### src/rtl/wb_write_arbiter.sv
// Writeback arbiter in front of the register file write port: buffers ALU results
// in a small FIFO, gives loads priority, bounds ALU starvation, drops x0 writes.
module wb_write_arbiter #(
  parameter int DATA_WIDTH = 32,
  parameter int ADDR_WIDTH = 5,
  parameter int DEPTH      = 2,
  parameter int STARVE_MAX = 4
) (
  input  logic                       clk,
  input  logic                       rst,
  input  logic                       alu_valid,
  output logic                       alu_ready,
  input  logic [ADDR_WIDTH-1:0]      alu_rd,
  input  logic [DATA_WIDTH-1:0]      alu_data,
  input  logic                       mem_valid,
  output logic                       mem_ready,
  input  logic [ADDR_WIDTH-1:0]      mem_rd,
  input  logic [DATA_WIDTH-1:0]      mem_data,
  output logic                       wr_en,
  output logic [ADDR_WIDTH-1:0]      wr_reg,
  output logic [DATA_WIDTH-1:0]      wr_data,
  output logic [$clog2(DEPTH):0]     fifo_count
);

  localparam int PTR_W = $clog2(DEPTH);
  localparam int CNT_W = $clog2(DEPTH) + 1;
  localparam int STV_W = $clog2(STARVE_MAX + 1);
  localparam logic [CNT_W-1:0] DEPTH_C      = CNT_W'(DEPTH);
  localparam logic [STV_W-1:0] STARVE_MAX_C = STV_W'(STARVE_MAX);

  typedef struct packed {
    logic [ADDR_WIDTH-1:0] rd;
    logic [DATA_WIDTH-1:0] data;
  } entry_t;

  entry_t                fifo_q [DEPTH];
  entry_t                fifo_d [DEPTH];
  logic [PTR_W-1:0]      wptr_q, wptr_d, rptr_q, rptr_d;
  logic [CNT_W-1:0]      count_q, count_d;
  logic [STV_W-1:0]      starve_q, starve_d;
  logic                  wr_en_q, wr_en_d;
  logic [ADDR_WIDTH-1:0] wr_reg_q, wr_reg_d;
  logic [DATA_WIDTH-1:0] wr_data_q, wr_data_d;

  logic   nonempty, force_drain, mem_sel, pop, push;
  entry_t head;

  // Handshake: a source transfers on a posedge where valid & ready are both high.
  // Ready is computed from registered state only, never from that source's valid.
  always_comb begin
    nonempty    = (count_q != '0);
    force_drain = (starve_q == STARVE_MAX_C) && nonempty;
    alu_ready   = !rst && (count_q < DEPTH_C);
    mem_ready   = !rst && !force_drain;
    head        = fifo_q[rptr_q];
    // An x0 load is swallowed without using the port, so the FIFO may drain alongside it.
    mem_sel     = mem_valid && mem_ready && (mem_rd != '0);
    pop         = nonempty && !mem_sel;
    push        = alu_valid && alu_ready && (alu_rd != '0);
  end

  always_comb begin
    fifo_d  = fifo_q;
    wptr_d  = wptr_q;
    rptr_d  = rptr_q;
    count_d = count_q;
    if (push) begin
      fifo_d[wptr_q] = '{rd: alu_rd, data: alu_data};
      wptr_d         = wptr_q + 1'b1;
    end
    if (pop) begin
      rptr_d = rptr_q + 1'b1;
    end
    case ({push, pop})
      2'b10:   count_d = count_q + 1'b1;
      2'b01:   count_d = count_q - 1'b1;
      default: count_d = count_q;
    endcase
  end

  always_comb begin
    starve_d = starve_q;
    if (mem_sel && nonempty) begin
      starve_d = (starve_q == STARVE_MAX_C) ? starve_q : starve_q + 1'b1;
    end else if (pop || !nonempty) begin
      starve_d = '0;
    end
  end

  always_comb begin
    wr_en_d   = mem_sel || pop;
    wr_reg_d  = wr_reg_q;
    wr_data_d = wr_data_q;
    if (mem_sel) begin
      wr_reg_d  = mem_rd;
      wr_data_d = mem_data;
    end else if (pop) begin
      wr_reg_d  = head.rd;
      wr_data_d = head.data;
    end
  end

  always_ff @(posedge clk) begin
    if (rst) begin
      wptr_q    <= '0;
      rptr_q    <= '0;
      count_q   <= '0;
      starve_q  <= '0;
      wr_en_q   <= 1'b0;
      wr_reg_q  <= '0;
      wr_data_q <= '0;
    end else begin
      wptr_q    <= wptr_d;
      rptr_q    <= rptr_d;
      count_q   <= count_d;
      starve_q  <= starve_d;
      wr_en_q   <= wr_en_d;
      wr_reg_q  <= wr_reg_d;
      wr_data_q <= wr_data_d;
    end
  end

  // Storage needs no reset: occupancy and pointers alone decide what is valid.
  always_ff @(posedge clk) begin
    fifo_q <= fifo_d;
  end

  assign wr_en      = wr_en_q;
  assign wr_reg     = wr_reg_q;
  assign wr_data    = wr_data_q;
  assign fifo_count = count_q;

endmodule

### config.mk
export PLATFORM = asap7
export DESIGN_NAME = wb_write_arbiter
export DESIGN_NICKNAME = d
export VERILOG_FILES = /design/src/rtl/wb_write_arbiter.sv
export SDC_FILE = /design/constraint.sdc
export NUM_CORES = 1
export LEC_CHECK = 0
export BUFFER_PORTS_ARGS = -buffer_cell BUFx4_ASAP7_75t_R
export CAP_MARGIN = 15
export CORE_MARGIN = 1.5
export CORE_UTILIZATION = 39
export CORNER = WC
export CTS_BUF_LIST = BUFx16f_ASAP7_75t_R
export CTS_CLUSTER_DIAMETER = 50
export DETAILED_ROUTE_END_ITERATION = 7
export GPL_TIMING_DRIVEN = 0
export HOLD_SLACK_MARGIN = 8.0
export PLACE_DENSITY = 0.73
export SKIP_LAST_GASP = 1
export SLEW_MARGIN = 40
export SYNTH_ARGS = -nofsm -noshare
export SYNTH_HDL_FRONTEND = slang
export SYNTH_SLANG_ARGS = --single-unit
### constraint.sdc
# times in ps, capacitances in fF
create_clock -name clk -period 711 [get_ports clk]
set_input_delay 71.1 -clock clk [delete_from_list [all_inputs] [get_ports clk]]
set_output_delay 71.1 -clock clk [all_outputs]
set_load 0.5 [all_outputs]
==> results of run 1 <==
-- synth_stat cells (all sizes together) --
cell type,instances
XOR2,2
NAND2,42
OR5,1
DFFHQN,119
AO221,37
OA31,1
OA211,40
OR4,1
NAND3,1
NOR2,74
AND4,3
AO21,77
OA21,19
OR2,1
AND3,21
INV,79
BUF,62
AOI21,3
OR3,1
AND2,8
OAI21,1
XNOR2,1
-- power breakdown --
part / internal [mW] / switching [mW] / leakage, nW
registers: 0.213 / 0.0225 / 351
clock network: 0.139 / 0.0728 / 138
logic: 0.0822 / 0.0496 / 849
total: 0.434 / 0.145 / 1340
-- metal layers --
metal / share of wire, % / wire length [um] / vias to the layer above / GRT usage [%]
M7: 0 / 0 / - / 0
M6: 0 / 0 / 0 / 0
M5: 7.0 / 133 / 0 / 4.20
M4: 9.3 / 176 / 111 / 3.06
M3: 46 / 876 / 368 / 14.4
M2: 37 / 707 / 3029 / 16.0
M1: - / - / 2255 / -
-- worst max path at each step --
stage	endpoint	cells after the start
2_1_floorplan	wr_data[13]	6
3_3_place_gp	wr_data[26]	6
3_5_place_dp	wr_data[29]	6
4_1_cts	mem_ready	4
5_1_grt	mem_ready	4
6_report	mem_ready	4
-- worst max-delay path, cell delays in order, from the launching register on --
cell and delay, ps:
DFFHQNx1 111, AND2x4 48, OA31x2 69, BUFx4f 51
BUFx4 41
-- metrics by stage --
step / worst slack, ps / std cells
2_1_floorplan: 312 / 594
4_1_cts: 233 / 849
6_report: 232 / 849
5_1_grt: 219 / 849
3_5_place_dp: 246 / 817
3_3_place_gp: 250 / 817
-- cell type report --
cell class / instances / area [sq um]
buffer: 62 / 7.45
clock buffer: 18 / 5.77
clock inverter: 14 / 0.831
fill: 985 / 98.7
inverter: 79 / 3.47
multi-input combinational: 334 / 34.1
sequential: 119 / 34.7
tap: 104 / 3.03
timing repair buffer: 119 / 12.1
-- cell families after synthesis --
logic type,count (synthesis)
AOI/OAI and AO/OA,178
xor gates and xnor gates,3
buffers and inverters,141
DFF,119
and+or+nand+nor,153
==> qor.csv, run 1 <==
metric,value,unit
cp-startpoint,fifo_count[1],
setup_viol,0,
slew_headroom,70.1,%
hold_class,input port to register,
num_io_pins,120,
fp.dieH,17.3,um
drive_gt1_share,41.9,%
cts_root_buffer,BUFx16f,
synth_comb_area_leader,compound AO/OA/AOI/OAI gates,
finalSetupTns,0,ps
status,"complete, no violations",
grt_pass1_wl,2.88,mm
gp_congestion,0.569,
route.detailed.drc,0,
syn_nets,672,
drv_cap,0,
synth-xor-area-share,0.604,%
initial_utilization,39.8,%
post-dp-hpwl,1.43,mm
hp-start,rst,
power,0.581,mW
cts_resized,0,
synthAdderAreaFrac,0,%
synthDistinctLibCells,32,
syn_area,79.7,sq um
drt_wl_total,1.89,mm
slew_viol_final,0,
place_area,94.9,sq um
ant_nets,0,
critical_path.startpoint_type,register,
powerDensity,5720,nW/um^2
cp.arrival,408,ps
worst_r2r_path_depth,6,
yosysTopAreaCellShare,43.5,%
synth_compound_area_share,24.9,%
whs,16.3,ps
clk_pin_slew_worst_paths,15,ps
synth_simple_gate_area_share,17.3,%
routedWlPerCell,2.23,um
fp.coreArea,200,sq um
die-area,299,sq um
numCtsBuffers,17,
grt_overflow,0,
rr_startpoint,fifo_count[1],
hold_end,fifo_count[0],
ys_ff_latch,119,
crit_fanout,10,
drtPass1Iterations,4,
num_rows,52,
yosys_warnings,1,
cp-end-kind,primary output,
clk_latency,82,ps
first_global_vias,5561,
layout_common_cells,"DFFHQNx1 (119), BUFx4 (119), INVx1 (81)",
netlist_instances,594,
r2r_slack,245,ps
via_count,5763,
fmax,2090,MHz
final-hold-violation-count,0,
syn_to_final_growth,27.3,%
final_util,50.7,%
design_area,101,sq um
rsz0062_at_grt,no,
grt_max_degree,17,
grt_use_total,7.66,%
nets,810,
required,640,ps
avgSynthCellArea,0.134,sq um
largest_reg_flops,74,
antenna_cells,0,
synthTopCellsByArea,"DFFHQNx1 (44%), NOR2x1 (8.1%), AO21x1 (6.6%), OA211x2 (5.9%), AO221x1 (4.9%)",
clk_path_buf_depth,2,
p_leak,1340,nW
hold_buffers,0,
viasPerCell,6.79,
ys_seq_area_share,43.5,%
worst_pin_slew,95.7,ps
io_buffers,119,
dr.first_iter.drc_count,205,
whs_path_depth,2,
cts_setup_buffers,0,
yosys.area.top_type,DFFHQNx1,
critical_path_class,register to primary output,
finalClockSkew,7.73,ps
h-tree-depth,4,
period_share,67.4,%
clock-sinks,119,
cts_tree,built,
die_x,17.3,um
ir_drop,0.00219,V
period_needed,479,ps
timing.rr.end,wr_data[29],
No activity file was read; power rests on OpenSTA's default activity.
==> run 2: changes to the inputs <==
PLACE_DENSITY = 0.75   (was 0.73)
clock period = 440 ps   (was 711 ps; I/O delays follow)
==> qor.csv, run 2 (same netlist as run 1, synthesis figures left out) <==
metric,value,unit,change
worst_pin_slew,91.9,ps,was 95.7 ps
finalWorstSetupSlack,15.9,ps,was 232 ps
fp.coreArea,200,sq um,unchanged
clk_latency,83,ps,was 82 ps
multi_input_area,34.3,sq um,was 34.1 sq um
post-dp-hpwl,1.37,mm,was 1.43 mm
io_buffers,119,,unchanged
wl_m4,173,um,was 176 um
routedWlPerCell,2.12,um,was 2.23 um
period_needed,424,ps,
syn_to_final_growth,31.1,%,was 27.3%
grt_max_degree,17,,unchanged
gp_congestion,0.542,,was 0.569
grt_overflow,0,,unchanged
ir_drop,0.00400,V,was 0.00219 V
status,"complete, no violations",,unchanged
drtPass1Iterations,4,,unchanged
num_rows,52,,unchanged
max_stage_delay,96,ps,was 111 ps
whs,10.7,ps,was 16.3 ps
largest_reg_flops,74,,unchanged
fp.dieH,17.3,um,unchanged
cp.arrival,482,ps,was 408 ps
fmax,2360,MHz,
initial_utilization,39.8,%,unchanged
cts_resized,0,,unchanged
p_leak,1380,nW,was 1340 nW
drt_wl_total,1.88,mm,was 1.89 mm
die-area,299,sq um,unchanged
clk_pin_slew_worst_paths,15,ps,about the same
critical_path_class,register to register,,was register to primary output
clk_path_buf_depth,2,,unchanged
drive_gt1_share,44.6,%,was 41.9%
cp-end-kind,register,,was primary output
nets,846,,was 810
finalClockSkew,8.58,ps,was 7.73 ps
numCtsBuffers,17,,unchanged
grt_pass1_wl,2.83,mm,was 2.88 mm
drt-m2-wl,736,um,was 707 um
first_global_vias,5509,,was 5561
powerDensity,9110,nW/um^2,was 5720 nW/um^2
worstPathCellList,NAND2x1 > BUFx2 > AND2x2 > BUFx2 > AND3x1 > AO221x2,,was AND2x4 > OA31x2 > BUFx4f > BUFx4
antenna_cells,0,,unchanged
cts_tree,built,,unchanged
viasPerCell,6.61,,was 6.79
slew_viol_final,0,,unchanged
ant_nets,0,,unchanged
final-hold-violation-count,0,,unchanged
layout_common_cells,"DFFHQNx1 (119), BUFx4 (119), INVx1 (81)",,unchanged
rsz0062_at_grt,no,,unchanged
cp_slowest_cell,DFFHQNx1,,unchanged
fillCellCount,1027,,was 985
via_count,5853,,was 5763
grt_use_total,7.62,%,was 7.66%
dr.first_iter.drc_count,161,,was 205
die_x,17.3,um,unchanged
num_io_pins,120,,unchanged
hold_class,input port to register,,unchanged
drv_cap,0,,unchanged
register_area,34.7,sq um,unchanged
setup_viol,0,,unchanged
cts_root_buffer,BUFx16f,,unchanged
crit_fanout,10,,unchanged
h-tree-depth,4,,unchanged
required,498,ps,was 640 ps
slew_headroom,71.3,%,was 70.1%
clock-sinks,119,,unchanged
wl_m3,855,um,was 876 um
critical_path.startpoint_type,register,,unchanged
route.detailed.drc,0,,unchanged
placement.setup.worst_slack,-30.1,ps,was 246 ps
crit_path_frequent_cell,BUFx2,,
period_share,96.4,%,
## run 2: changes by cell type in the layout (fill, tap and decap cells not counted)
cell,delta
BUFx2,+35
BUFx16f,+1
INVx3,-1
OA31x2,+1
## run 2: per-stage QoR
| step | total power, mW | std cells | TNS, ps | instance area (sq um) | utilization (%) |
|---|---|---|---|---|---|
| 2_1_floorplan | 0.548 | 594 | 0 | 79.7 | - |
| 3_3_place_gp | 0.596 | 817 | -215 | 94.9 | 47.4 |
| 3_5_place_dp | 0.598 | 817 | -228 | 94.9 | 47.4 |
| 4_1_cts | 0.953 | 860 | 0 | 103 | 51.2 |
| 5_1_grt | 0.981 | 885 | 0 | 104 | 52.2 |
| 6_report | 0.952 | 885 | 0 | 104 | 52.2 |
## run 2: worst max-delay path, delay by kind of cell (launching register included)
kind	cells	cell delay, ps
AND/OR/NAND/NOR	3	148
flip-flops	1	96
buffers and inverters	2	118
AO/OA/AOI/OAI	1	33
## run 2: path summary, 6_finish.rpt
| check | to | cells past startpoint | startpoint | slack [ps] |
|---|---|---|---|---|
| setup / recovery | wr_data[26] | 6 | fifo_count[1] | 16 |
| hold / removal | fifo_q[34] | 2 | alu_rd[2] | 11 |
| setup reg to reg | wr_data[26] | 6 | fifo_count[1] | 16 |
| hold reg to reg | wr_data[6] | 2 | wr_data[6] | 103 |
## run 2: power breakdown
group	switching [mW]	internal, mW	total (mW)	leakage [nW]
sequential	0.0355	0.345	0.381	351
clock	0.118	0.236	0.354	144
combinational	0.0808	0.136	0.217	888
## run 2: per-layer routing
layer | vias to the layer above | part of all wire (%) | GRT usage (%)
M1 | 2330 | - | -
M2 | 3077 | 39 | 16.4
M3 | 342 | 46 | 14.2
M4 | 104 | 9.2 | 3.10
M5 | 0 | 6.0 | 3.67
M6 | 0 | 0 | 0
M7 | - | 0 | 0
## run 2: timing repair
action	in CTS	in global routing
hold buffers	8	18
cloned	0	1
endpoints found under the hold margin	10	25
setup buffers	3	6
endpoints found under the setup margin	10	1
pin swaps	1	1
## run 2: final cells by class
type,instances,share of cell area (%)
Clock inverter,13,0.726
Clock buffer,19,5.83
Tap cell,104,2.90
Buffer,62,7.13
Timing Repair Buffer,154,14.1
Inverter,79,3.32
Multi-Input combinational cell,335,32.8
Sequential cell,119,33.2
==> run 3: changes to the inputs <==
CORE_MARGIN = unset   (was 1.5)
SLEW_MARGIN = unset   (was 40)
==> qor.csv, run 3 (same netlist as run 1, synthesis figures left out) <==
metric,value,unit,change
drtPass1Iterations,5,,was 4
drt_wl_total,1.77,mm,was 1.88 mm
drive_gt1_share,44.0,%,was 44.6%
period_share,96.2,%,was 96.4%
num_rows,52,,unchanged
cp-end-kind,primary output,,was register
crit_fanout,10,,unchanged
ir_drop,0.00376,V,was 0.00400 V
grt_overflow,0,,unchanged
fp.dieH,16.3,um,was 17.3 um
initial_utilization,39.8,%,unchanged
first_global_vias,5560,,was 5509
rr_startpoint,rptr_q,,was fifo_count[1]
via_count,5782,,was 5853
finalWorstSetupSlack,16.7,ps,was 15.9 ps
nets,836,,was 846
h-tree-depth,4,,unchanged
clock-sinks,119,,unchanged
cp-startpoint,starve_q[1],,was fifo_count[1]
viasPerCell,6.62,,was 6.61
fmax,2360,MHz,about the same
period_needed,423,ps,was 424 ps
largest_reg_flops,74,,unchanged
p_leak,1370,nW,was 1380 nW
cts_resized,0,,unchanged
layout_common_cells,"DFFHQNx1 (119), BUFx4 (119), INVx1 (79)",,"was DFFHQNx1 (119), BUFx4 (119), INVx1 (81)"
io_buffers,119,,unchanged
critical_path_class,register to primary output,,was register to register
die-area,265,sq um,was 299 sq um
status,"complete, no violations",,unchanged
grt_pass1_wl,2.76,mm,was 2.83 mm
dr.first_iter.drc_count,187,,was 161
die_x,16.3,um,was 17.3 um
grt_use_total,8.36,%,was 7.62%
clk_pin_slew_worst_paths,15,ps,about the same
clk_latency,83,ps,about the same
hp-start,alu_data[8],,was alu_rd[2]
critical_path.startpoint_type,register,,unchanged
drv_cap,0,,unchanged
setup_viol,0,,unchanged
hold_class,input port to register,,unchanged
syn_to_final_growth,30.0,%,was 31.1%
slew_viol_final,0,,unchanged
antenna_cells,0,,unchanged
route.detailed.drc,0,,unchanged
powerDensity,9160,nW/um^2,was 9110 nW/um^2
ant_nets,0,,unchanged
cts_tree,built,,unchanged
fp.coreArea,200,sq um,unchanged
placement.setup.worst_slack,-29.6,ps,was -30.1 ps
cts_root_buffer,BUFx16f,,unchanged
clk_path_buf_depth,2,,unchanged
worst_pin_slew,111,ps,was 91.9 ps
post-dp-hpwl,1.30,mm,was 1.37 mm
slew_headroom,65.5,%,was 71.3%
finalSetupTns,0,ps,unchanged
grt_max_degree,19,,was 17
cp.arrival,379,ps,was 482 ps
final-hold-violation-count,0,,unchanged
routedWlPerCell,2.02,um,was 2.12 um
gp_congestion,0.544,,was 0.542
design_area,104,sq um,about the same
num_io_pins,120,,unchanged
place_area,94.9,sq um,unchanged
required,396,ps,was 498 ps
rsz0062_at_grt,no,,unchanged
finalClockSkew,9.11,ps,was 8.58 ps
power,0.949,mW,was 0.952 mW
numCtsBuffers,17,,unchanged
run 3: power breakdown:
part / leakage [nW] / internal [mW] / switching [mW]
clock: 143 / 0.235 / 0.117
combinational: 874 / 0.135 / 0.0797
sequential: 351 / 0.345 / 0.0354
total: 1370 / 0.715 / 0.233
run 3: cell type report:
type / count / area (sq um)
fill: 1035 / 96.6
sequential: 119 / 34.7
multi-input combinational: 334 / 34.1
timing repair buffer: 146 / 14.1
buffer: 61 / 7.38
clock buffer: 19 / 6.09
inverter: 79 / 3.47
tap: 104 / 3.03
clock inverter: 12 / 0.714
run 3: what timing repair did:
| item | CTS | global route |
|---|---|---|
| setup endpoints to repair | 10 | 1 |
| endpoints found under the hold margin | 12 | 19 |
| setup buffers | 1 | 1 |
| pin swaps | 0 | 1 |
| hold buffers | 9 | 16 |
run 3: per-layer routing:
layer | part of all wire (%) | wire (um) | track usage [%] | up-vias
M5 | 4.7 | 83 | 3.21 | 0
M3 | 45 | 794 | 15.4 | 341
M6 | 0 | 0 | 0 | 0
M7 | 0 | 0 | 0 | -
M1 | - | - | - | 2306
M4 | 9.5 | 168 | 3.30 | 91
M2 | 41 | 723 | 19.2 | 3044
run 3: per-stage QoR:
step	hold WS, ps	utilization [%]	cells
6_report	11.2	51.7	874
5_1_grt	8.01	51.7	874
2_1_floorplan	35.3	-	594
3_5_place_dp	74.0	47.4	817
3_3_place_gp	73.7	47.4	817
4_1_cts	8.56	51.1	857
run 3: worst paths after layout:
kind / to / slack (ps) / cells after the start
max: mem_ready / 17 / 4
min: fifo_q[45] / 11 / 2
max reg2reg: wr_data[26] / 25 / 7
min reg2reg: wr_data[11] / 103 / 2
run 3: worst max-delay path, stage by stage (launching register included):
cell      delay [ps]
DFFHQNx1         100
NAND2x1           38
OA31x2            70
BUFx4f            49
BUFx4             40
